<file path="src/rtl/fifo_wr_arbiter.sv">
// fifo_wr_arbiter: round-robin arbiter sharing the async_fifo write port
// among NREQ requesters, in bursts of up to BURST words per grant.
//
// Ports:
//   wclk, wrst_n   write-domain clock, async active-low reset
//   req_valid      per-requester word valid
//   req_data       per-requester word, requester k at [k*DSIZE +: DSIZE]
//   req_last       per-requester end-of-packet marker
//   req_ready      per-requester accept (combinational)
//   winc, wdata    registered FIFO write strobe and data
//   wfull, awfull  FIFO full / one-slot-left flags
//   grant_valid    a grant is held
//   grant_id       granted requester index
module fifo_wr_arbiter #(
    parameter int DSIZE = 32,
    parameter int NREQ  = 4,
    parameter int BURST = 4,
    localparam int IW   = $clog2(NREQ),
    localparam int BW   = $clog2(BURST + 1)
) (
    input  logic                  wclk,
    input  logic                  wrst_n,
    input  logic [NREQ-1:0]       req_valid,
    input  logic [NREQ*DSIZE-1:0] req_data,
    input  logic [NREQ-1:0]       req_last,
    output logic [NREQ-1:0]       req_ready,
    output logic                  winc,
    output logic [DSIZE-1:0]      wdata,
    input  logic                  wfull,
    input  logic                  awfull,
    output logic                  grant_valid,
    output logic [IW-1:0]         grant_id
);

    typedef enum logic {ARB, GRANT} state_t;

    state_t           state, state_d;
    logic [IW-1:0]    rr_ptr, rr_ptr_d;
    logic [IW-1:0]    grant_id_d, pick_id, next_ptr;
    logic [BW-1:0]    beat_cnt, beat_cnt_d, beat_nxt;
    logic             grant_valid_d, winc_d;
    logic             pick_found, accept_ok, accepted;
    logic             cur_valid, cur_last;
    logic [DSIZE-1:0] wdata_d, cur_data;

    // A write already in flight into the last free slot blocks a new word.
    assign accept_ok = !wfull && !(awfull && winc);

    assign cur_valid = req_valid[grant_id];
    assign cur_last  = req_last[grant_id];
    assign cur_data  = req_data[int'(grant_id)*DSIZE +: DSIZE];
    assign accepted  = (state == GRANT) && cur_valid && accept_ok;
    assign beat_nxt  = beat_cnt + BW'(1);
    assign next_ptr  = (grant_id == IW'(NREQ - 1)) ? '0 : grant_id + IW'(1);

    always_comb begin
        req_ready = '0;
        if (state == GRANT && accept_ok) begin
            req_ready[grant_id] = 1'b1;
        end
    end

    // Circular search from rr_ptr; scanning downward lets the nearest
    // valid index overwrite any farther one.
    always_comb begin
        pick_found = 1'b0;
        pick_id    = '0;
        for (int i = NREQ - 1; i >= 0; i--) begin
            if (req_valid[(int'(rr_ptr) + i) % NREQ]) begin
                pick_found = 1'b1;
                pick_id    = IW'((int'(rr_ptr) + i) % NREQ);
            end
        end
    end

    always_comb begin
        state_d       = state;
        rr_ptr_d      = rr_ptr;
        grant_id_d    = grant_id;
        grant_valid_d = grant_valid;
        beat_cnt_d    = beat_cnt;
        winc_d        = accepted;
        wdata_d       = accepted ? cur_data : wdata;
        unique case (state)
            ARB: begin
                if (pick_found) begin
                    state_d       = GRANT;
                    grant_id_d    = pick_id;
                    grant_valid_d = 1'b1;
                    beat_cnt_d    = '0;
                end
            end
            GRANT: begin
                if (!cur_valid) begin
                    state_d       = ARB;
                    grant_valid_d = 1'b0;
                    rr_ptr_d      = next_ptr;
                end else if (accepted) begin
                    beat_cnt_d = beat_nxt;
                    if (cur_last || beat_nxt == BW'(BURST)) begin
                        state_d       = ARB;
                        grant_valid_d = 1'b0;
                        rr_ptr_d      = next_ptr;
                    end
                end
            end
            default: state_d = ARB;
        endcase
    end

    always_ff @(posedge wclk or negedge wrst_n) begin
        if (!wrst_n) begin
            state       <= ARB;
            rr_ptr      <= '0;
            grant_id    <= '0;
            grant_valid <= 1'b0;
            beat_cnt    <= '0;
            winc        <= 1'b0;
            wdata       <= '0;
        end else begin
            state       <= state_d;
            rr_ptr      <= rr_ptr_d;
            grant_id    <= grant_id_d;
            grant_valid <= grant_valid_d;
            beat_cnt    <= beat_cnt_d;
            winc        <= winc_d;
            wdata       <= wdata_d;
        end
    end

    no_overflow: assert property (
        @(posedge wclk) disable iff (!wrst_n) !(winc && wfull));

endmodule
</file>
<file path="config.mk">
export PLATFORM = ihp-sg13g2
export DESIGN_NAME = fifo_wr_arbiter
export DESIGN_NICKNAME = d
export VERILOG_FILES = /design/src/rtl/fifo_wr_arbiter.sv
export SDC_FILE = /design/constraint.sdc
export NUM_CORES = 1
export LEC_CHECK = 0
export BUFFER_PORTS_ARGS = -buffer_cell sg13g2_buf_2
export CORE_ASPECT_RATIO = 0.6
export CORE_MARGIN = 24
export CORE_UTILIZATION = 43
export DETAILED_ROUTE_END_ITERATION = 12
export MAX_ROUTING_LAYER = Metal4
export PLACE_DENSITY_LB_ADDON = 0.3
export RECOVER_POWER = 25
export REMOVE_ABC_BUFFERS = 1
export SLEW_MARGIN = 5
export SYNTH_ARGS = -nofsm -noshare
export SYNTH_HDL_FRONTEND = slang
export SYNTH_SLANG_ARGS = --single-unit
</file>
<file path="constraint.sdc">
create_clock -name wclk -period 2.63 [get_ports wclk]
set_input_delay 0.263 -clock wclk [delete_from_list [all_inputs] [get_ports wclk]]
set_output_delay 0.263 -clock wclk [all_outputs]
set_load 0.03 [all_outputs]
</file>
# ---- After elaboration in Yosys (flattened, before gate mapping)
# Index checks and enable logic that the tools add are counted.
# Widths: inputs -> output; s select.
dict set report totals {
  mem_bits_ro 0
  mem_count 0
  regBits 42
  latchBits 0
  ramBits 0
  output_inout_bits 40
}
dict set report classes {
  mux 44
  bitwise 4
  n_div 0
  n_reduce_logical 16
  n_mul 0
  magnitude_cmp 6
  eq_ne 9
  shifts 1
  addsub 5
}
# cell n
set ops {}
lappend ops {{$shiftx 128x8->32} 1}
lappend ops {{$mux 1} 22}
lappend ops {{$mux 2} 8}
lappend ops {{$bmux 1 s2} 6}
lappend ops {{$lt 3x4->1 const B} 3}
lappend ops {{$mux 3} 3}
lappend ops {{$reduce_and 3->1} 3}
lappend ops {{$logic_and 1x1->1} 6}
lappend ops {{$lt 2x3->1 const B} 2}
lappend ops {{$ne 2x1->1 const B} 3}
lappend ops {{$pmux 3 s2} 1}
lappend ops {{$reduce_or 2->1} 3}
lappend ops {{$add 2x1->2 const B} 2}
lappend ops {{$add 2x2->2 const B} 2}
lappend ops {{$mux 4} 1}
lappend ops {{$ne 2x2->1 const B} 2}
lappend ops {{$pmux 1 s2} 2}
lappend ops {{$add 3x1->3 const B} 1}
lappend ops {{$and 1x1->1 const A} 3}
lappend ops {{$eq 3x3->1 const B} 1}
lappend ops {{$ne 3x2->1 const B} 1}
lappend ops {{$ne 3x3->1 const B} 1}
lappend ops {{$demux 1 s2} 1}
lappend ops {{$eq 2x2->1 const B} 1}
lappend ops {{other kinds (5)} 6}

# ---- Longest topological paths before layout
# Gate-level depths: netlist of run 1.
dict set report logic_depth {
  ltp_word 12
  ltp_mapped 7
  ltp_nobuf 5
}

# ---- Worst setup path after synthesis of run 1
# Ideal clock, no wire load.
dict set report synth_path {
  path_kind {reg-to-output}
  start {register grant_id[1]}
  end {output req_ready[2]}
  path_buffers 3
  t_required_ns 2.367
  stages_incl_launch_ff 6
  arrival_ns 0.997
  setup_slack_ns 1.370
  path_cell_list {dfrbpq_1 -> buf_2 -> buf_8 -> buf_2 -> nand2_1 -> nor2_1}
}
dict set report synth_via {
  elab_chain_cells 5
  word_cells_on_any_way 6
}
# item line
set synth_rtl {}
lappend synth_rtl {{from (decl)} 32} ;# output logic [IW-1:0] grant_id
lappend synth_rtl {{from (signal assigned)} 123} ;# grant_id <= grant_id_d;
lappend synth_rtl {{$lt 2x3->1 (implied by the code) or $ge 2x1->1 (tied branches)} 59} ;# req_ready[grant_id] = 1'b1;
lappend synth_rtl {{$logic_and 1x1->1 (implied by the code)} 59}
lappend synth_rtl {{$mux 1 (implied by the code)} 59}
lappend synth_rtl {{$demux 1 s2 (*)} 59}
lappend synth_rtl {{$mux 4 (*)} 58} ;# if (state == GRANT && accept_ok) begin
lappend synth_rtl {{to (decl)} 26} ;# output logic [NREQ-1:0] req_ready,
# Mark *: on every way between the ends. The rest lies on a longest branch, timed or not.

# ---- Worst setup path in the final report of run 1
dict set report layout_path {
  start {register grant_id[0]}
  end {output grant_id[0]}
}
# No word-level cell between the ends.

==> impl_metrics.json, run 1 <==
{
  "clk_pin_slew_worst_paths_ns": 0.04,
  "skew_ns": 0.00562,
  "syn_avg_cell_area_sq_um": 25.7,
  "max_stage_delay_ns": 0.26,
  "rows": 20,
  "pin_count": 180,
  "slowest_stage": "buf_1",
  "grt_first_pass_wirelength_mm": 19.6,
  "drv_cap": 0,
  "synthDistinctLibCells": 24,
  "ys_seq_area_frac": 0.443,
  "dr.pass1.iters": 4,
  "synthSimpleGateAreaFrac": 0.0672,
  "total_power_mw": 3.45,
  "worstSetupStartpointType": "register",
  "cts_buffers": 9,
  "cts_setup_buffers": 0,
  "power_density_mw_per_mm2": 538,
  "cts.sinks": 42,
  "p_leak_nw": 284,
  "yosys.area.top_type": "dfrbpq_1",
  "final_common_cell": "buf_2",
  "synth_seq_cells": 42,
  "clockBufferDepth": 2,
  "start_util": 0.459,
  "antenna_found_initial": 0,
  "synthToLayoutAreaGrowth_pct": 38.2,
  "maxSlewHeadroom": 0.845,
  "crit_required_ns": 2.37,
  "viasPerCell": 5.77,
  "drc_errors": 0,
  "min_path_type": "input port to async pin",
  "die_x_microns": 182,
  "dr_wl_metal3_mm": 7.35,
  "synth_compound_area_frac": 0.0336,
  "place_area_sq_mm": 0.00628,
  "worstRegToRegCells": 6,
  "r2r_slack_ns": 1.04,
  "rr_endpoint": "wdata[31]",
  "drv_fanout": 0,
  "status": "completed",
  "critPathArrivalTime_ns": 1.55,
  "drive_above_1_share": 0.457,
  "dr_total_vias": 2222,
  "drt-total-wl_mm": 13.9,
  "die_y_microns": 129,
  "avgRoutedWirePerCell_microns": 36.0,
  "synth_top_area_frac": 0.443,
  "fmaxAchievable_mhz": 551,
  "io_buffers": 179,
  "wl_metal2_mm": 6.45,
  "ant_nets": 0,
  "dp_hpwl_mm": 12.1,
  "irDropWorstVdd_uv": 16900,
  "synth_warnings": 1,
  "worstMarginPinSlew_ns": 0.390,
  "dieArea_sq_mm": 0.0234,
  "clock_latency_ns": 0.23,
  "cts_tree": "done",
  "end_kind": "output port",
  "track_usage": 0.108,
  "netlist_instances": 181,
  "crit_type": "register to output port",
  "final_cell_mix": "buf_2 (167), dfrbpq_1 (42), mux2_1 (37)",
  "grt_overflow_total": 0,
  "cts_hold_buf": 0,
  "critPathBufInv": 5,
  "cts_resized": 0,
  "synth_comb_area_leader": "multiplexers",
  "syn_area_sq_mm": 0.00464,
  "rsz0062_at_grt": "no",
  "period_needed_ns": 1.82,
  "worst-path-max-fanout": 8,
  "fin_util": 0.634,
  "synth_xor_area_frac": 0.00313,
  "htree_num_levels": 3,
  "hold_viol_final": 0,
  "yosys-top-cells-area": "dfrbpq_1 (44%), mux4_1 (27%), mux2_1 (14%)",
  "wl_metal4_microns": 54,
  "clockRootBuffer": "buf_4",
  "slew_violations": 0,
  "cp_top_family": "buffers and inverters",
  "final_area_sq_mm": 0.00642,
  "fin_crit_sh": 0.690,
  "fin_nets": 521,
  "synth_mux_area_frac": 0.415,
  "setup_viol": 0,
  "crit_top_cell": "buf_1",
  "startpoint": "grant_id[0]",
  "path_cells": "buf_1 > buf_1 > buf_1 > buf_1 > buf_2",
  "r2r_start": "grant_id[0]",
  "tns_ns": 0,
  "gp_congestion": 0.788,
  "diodes": 0,
  "grt_pass1_vias": 2570,
  "drt_iter0_drc": 110,
  "grt_max_degree": 9,
  "whs_ns": 0.268,
  "tap_cells": 0,
  "core_sq_mm": 0.0101
}
metal layers:
metal	up-vias	track usage	share of wire
Metal2	1026	0.166	0.47
Metal4	0	0	0.0039
Metal5	-	-	0
Metal3	18	0.144	0.53
Metal1	1178	-	-
power by group:
group | switching (mW) | internal (mW)
clock network | 0.145 | 0.132
logic | 0.809 | 0.947
registers | 0.117 | 1.30
worst max path at each step:
stage | end | slack (ns) | cells past startpoint
6_report | grant_id[0] | 0.81 | 5
4_1_cts | grant_id[0] | 0.78 | 5
3_5_place_dp | wdata[1] | 0.92 | 7
3_3_place_gp | wdata[21] | 1.01 | 7
2_1_floorplan | beat_cnt[2] | -0.58 | 5
5_1_grt | grant_id[0] | 0.68 | 5
synthesized netlist by cell type, drive strengths merged:
master  number
a21o         1
a21oi        6
a221oi       1
a22oi        1
and2         3
buf         13
dfrbpq      42
inv          3
mux2        37
mux4        33
nand2        9
nand2b       6
nand3        1
nand3b       3
nand4        1
nor2         7
nor2b        4
nor4         1
o21ai        7
or2          1
xor2         1
stage by stage:
stage / setup slack (ns) / instances
after floorplan: -0.578 / 168
after CTS: 0.779 / 385
final: 0.815 / 385
after global placement: 1.01 / 370
after global routing: 0.677 / 385
after detailed placement: 0.916 / 370
flip-flops by register name (all words and copies together) (netlist names):
name,flops
grant_valid,1
rr_ptr,2
beat_cnt,3
state,1
wdata,32
winc,1
grant_id,2
kinds of logic after synthesis:
kind of cell / count (synthesis)
AOI/OAI and AO/OA: 16
xor gates and xnor gates: 1
buffers and inverters: 16
DFF: 42
muxes: 70
and+or+nand+nor: 36
final cells by class:
type	count	area [sq um]
sequential	42	2060
clock inverter	6	32.7
fill	482	3710
inverter	3	16.3
clock buffer	9	131
multi-input combinational	123	2410
timing repair buffer	202	1770
No activity file was read; power rests on OpenSTA's default activity.
==> run 2, diff against run 1 <==
CORE_UTILIZATION = 41   (was 43)
clock period = 1.6 ns   (was 2.63 ns; I/O delays follow)
==> run 2 against run 1 <==
Combinational power rose by 64%. Non-clock buffer count rose by 4. Sequential power rose by 65%. First-iteration DRC count fell by 8.2%. Cell count rose by 1.0%. Critical path type is now register to register. Critical endpoint is now wdata[12]. Largest power group unchanged.
==> impl_metrics.json, run 2 (synthesis gave the netlist of run 1 again) <==
{
  "grt_overflow_total": 0,
  "final_area_sq_mm": 0.00648,
  "io_buffers": 179,
  "min_path_type": "input port to register",
  "worst-path-max-fanout": 8,
  "ant_nets": 0,
  "status": "completed",
  "avgRoutedWirePerCell_microns": 35.0,
  "cts_buffers": 9,
  "clockRootBuffer": "buf_4",
  "end_kind": "register",
  "worstMarginPinSlew_ns": 0.402,
  "pin_count": 180,
  "p_leak_nw": 328,
  "crit_required_ns": 1.72,
  "track_usage": 0.103,
  "drive_above_1_share": 0.491,
  "cts_setup_buffers": 0,
  "cts_tree": "done",
  "dr.pass1.iters": 4,
  "rows": 21,
  "gp_congestion": 0.764,
  "fin_crit_sh": 0.913,
  "filler_cell_count": 552,
  "drv_cap": 0,
  "drt_iter0_drc": 101,
  "dieArea_sq_mm": 0.0242,
  "rsz0062_at_grt": "no",
  "dp.cells": 374,
  "power_density_mw_per_mm2": 882,
  "viasPerCell": 5.57,
  "setup_viol": 0,
  "worstSetupStartpointType": "register",
  "drv_fanout": 0,
  "irDropWorstVdd_uv": 7440,
  "skew_ns": 0.00673,
  "cts.sinks": 42,
  "slew_violations": 0,
  "cts_resized": 0,
  "hold_viol_final": 0,
  "largest_register": "wdata",
  "clk_pin_slew_worst_paths_ns": 0.05,
  "final_cell_mix": "buf_2 (181), dfrbpq_1 (42), mux2_1 (37)",
  "die_y_microns": 130,
  "largest_register_ffs": 32,
  "clockBufferDepth": 2,
  "period_needed_ns": 1.46,
  "clock_latency_ns": 0.23,
  "diodes": 0,
  "final_cell_count_no_fill": 389,
  "fin_nets": 525,
  "grt_first_pass_wirelength_mm": 19.6,
  "dp_hpwl_mm": 11.8,
  "synthToLayoutAreaGrowth_pct": 39.5,
  "grt_pass1_vias": 2646,
  "htree_num_levels": 3,
  "fmaxAchievable_mhz": 684,
  "dr_total_vias": 2165,
  "critPathArrivalTime_ns": 1.58,
  "grt_max_degree": 9,
  "cts_hold_buf": 0,
  "start_util": 0.426,
  "final_common_cell": "buf_2",
  "drt-total-wl_mm": 13.6,
  "die_x_microns": 185,
  "tap_cells": 0,
  "core_sq_mm": 0.0109,
  "maxSlewHeadroom": 0.840,
  "reg_top3": "wdata (32), beat_cnt (3)",
  "place_area_sq_mm": 0.00632,
  "drc_errors": 0,
  "antenna_found_initial": 0,
  "crit_type": "register to register"
}
-- run 2: cell count changes in the layout (fill, tap and decap cells not counted) --
cell	delta
buf_1	-11
buf_2	+14
buf_4	+1
-- run 2: cell type report --
class,count,area (sq um),area share
clock buffers,9,131,0.0202
clock inverters,6,32.7,0.00504
inverters,3,16.3,0.00252
multi-input cells,123,2410,0.372
flip-flops and latches,42,2060,0.318
repair buffers,206,1830,0.283
-- run 2: worst paths after layout --
check	start	to	slack [ns]	cells after the start
min in group asynchronous	wrst_n	wdata[31]	0.26	1
max reg2reg	grant_id[0]	wdata[12]	0.14	5
max	grant_id[0]	wdata[12]	0.14	5
min reg2reg	beat_cnt[2]	beat_cnt[2]	0.29	1
max in group asynchronous	wrst_n	beat_cnt[1]	0.89	3
min	req_valid[3]	grant_id[1]	0.24	4
-- run 2: critical path, stage by stage, from the launching register on --
cell      delay, ns
dfrbpq_1       0.28
buf_1          0.21
buf_1          0.26
buf_1          0.28
mux4_1         0.20
mux2_1         0.12
-- run 2: layer usage --
layer | GRT usage | wire [microns]
Metal5 | - | 0
Metal4 | 0 | 29
Metal3 | 0.149 | 7760
Metal2 | 0.147 | 5840
-- run 2: stage by stage --
stage | setup WS, ns | power [mW] | setup TNS, ns | utilization | hold slack, ns
CTS | 0.127 | 5.74 | 0 | 0.595 | 0.166
finish | 0.138 | 5.71 | 0 | 0.595 | 0.236
global placement | 0.224 | 5.22 | 0 | 0.580 | 0.280
detailed placement | 0.139 | 5.27 | 0 | 0.580 | 0.283
global route | 0.0276 | 6.00 | 0 | 0.595 | 0.225
floorplan | -1.61 | 4.62 | -55.52 | - | 0.257
-- run 2: power by group --
group          switching, mW  internal (mW)
Clock                  0.249          0.218
Combinational           1.29           1.60
Sequential             0.210           2.14
==> run 3, diff against run 2 <==
REMOVE_ABC_BUFFERS = not set   (was 1)
==> run 3 against run 2 <==
Fmax rose by 7.1%. Cell count down 0.26%. Core utilization about the same. Register-to-register slack improved by 0.096 ns. Sequential share of layout area barely moved. Die area unchanged. First-iteration DRC count is 31% higher. Wire length increased by 3.3%. Design area hardly changed. Critical path depth unchanged.
==> impl_metrics.json, run 3 (synthesis gave the netlist of run 1 again) <==
{
  "status": "completed",
  "dp.cells": 373,
  "start_util": 0.426,
  "drt-total-wl_mm": 14.1,
  "min_path_type": "input port to register",
  "largest_register": "wdata",
  "fin_util": 0.595,
  "period_needed_ns": 1.37,
  "grt_max_degree": 9,
  "cts_tree": "done",
  "total_power_mw": 5.72,
  "core_sq_mm": 0.0109,
  "avgRoutedWirePerCell_microns": 36.3,
  "worstMarginPinSlew_ns": 0.406,
  "end_kind": "register",
  "power_density_mw_per_mm2": 882,
  "clockRootBuffer": "buf_4",
  "crit_required_ns": 1.71,
  "dieArea_sq_mm": 0.0242,
  "final_area_sq_mm": 0.00648,
  "dr_total_vias": 2209,
  "rsz0062_at_grt": "no",
  "diodes": 0,
  "clock_latency_ns": 0.23,
  "final_cell_count_no_fill": 388,
  "pin_count": 180,
  "setup_viol": 0,
  "reg_top3": "wdata (32), beat_cnt (3)",
  "drv_cap": 0,
  "slew_violations": 0,
  "tap_cells": 0,
  "grt_first_pass_wirelength_mm": 20.3,
  "p_leak_nw": 324,
  "cts_hold_buf": 0,
  "dp_hpwl_mm": 12.2,
  "grt_overflow_total": 0,
  "drt_iter0_drc": 132,
  "track_usage": 0.105,
  "crit_type": "register to register",
  "die_y_microns": 130,
  "die_x_microns": 185,
  "cts_setup_buffers": 0,
  "rows": 21,
  "synth_nets": 321,
  "cts_resized": 0,
  "cts_buffers": 9,
  "tns_ns": 0,
  "viasPerCell": 5.69,
  "fin_nets": 524,
  "irDropWorstVdd_uv": 14700,
  "drv_fanout": 0,
  "worstSetupStartpointType": "register",
  "grt_pass1_vias": 2581,
  "final_cell_mix": "buf_2 (182), dfrbpq_1 (42), mux2_1 (37)",
  "largest_register_ffs": 32,
  "drive_above_1_share": 0.495,
  "worst-path-max-fanout": 8,
  "htree_num_levels": 3,
  "antenna_found_initial": 0,
  "skew_ns": 0.00563,
  "synthToLayoutAreaGrowth_pct": 39.6,
  "gp_congestion": 0.750,
  "cts.sinks": 42,
  "hold_viol_final": 0,
  "clk_pin_slew_worst_paths_ns": 0.05,
  "fin_crit_sh": 0.853,
  "io_buffers": 179,
  "final_common_cell": "buf_2",
  "dr.pass1.iters": 4,
  "clockBufferDepth": 2,
  "maxSlewHeadroom": 0.838,
  "place_area_sq_mm": 0.00633,
  "fmaxAchievable_mhz": 732,
  "ant_nets": 0,
  "drc_errors": 0,
  "critPathArrivalTime_ns": 1.48
}
[run 3: path summary, 6_finish.rpt]
| kind | start | endpoint | slack [ns] | cells after the start |
|---|---|---|---|---|
| min in group asynchronous | wrst_n | wdata[6] | 0.25 | 1 |
| worst min-delay path | req_valid[2] | grant_id[0] | 0.20 | 4 |
| worst max register to register | grant_id[0] | wdata[17] | 0.23 | 5 |
| worst min register to register | beat_cnt[2] | beat_cnt[2] | 0.30 | 1 |
| max in group asynchronous | wrst_n | state | 0.79 | 3 |
| worst max-delay path | grant_id[0] | wdata[17] | 0.23 | 5 |
[run 3: per-stage QoR]
stage                     worst slack (ns)  hold slack (ns)
after CTS                            0.222            0.157
after global routing                 0.164            0.209
final                                0.235            0.198
after floorplan                      0.368            0.257
after detailed placement             0.246            0.289
after global placement               0.299            0.299
[run 3: metal layers]
layer	routed length [microns]	GRT usage
Metal5	0	-
Metal4	168	0
Metal3	5820	0.115
Metal2	8100	0.198
[run 3: final cells by class]
type	instances	area, sq um
clock inverters	6	32.7
flip-flops and latches	42	2060
inverters	3	16.3
clock buffers	9	131
multi-input cells	123	2410
fillers	572	4410
repair buffers	205	1830
[run 3: report_power, final]
group	switching [mW]	internal [mW]	total, mW
sequential	0.216	2.14	2.36
combinational	1.29	1.61	2.90
clock	0.245	0.218	0.463
[run 3: critical path, stage by stage, from the launching register on]
cell	delay, ns
dfrbpq_1	0.28
buf_1	0.22
buf_2	0.21
buf_1	0.23
mux4_1	0.19
mux2_1	0.12
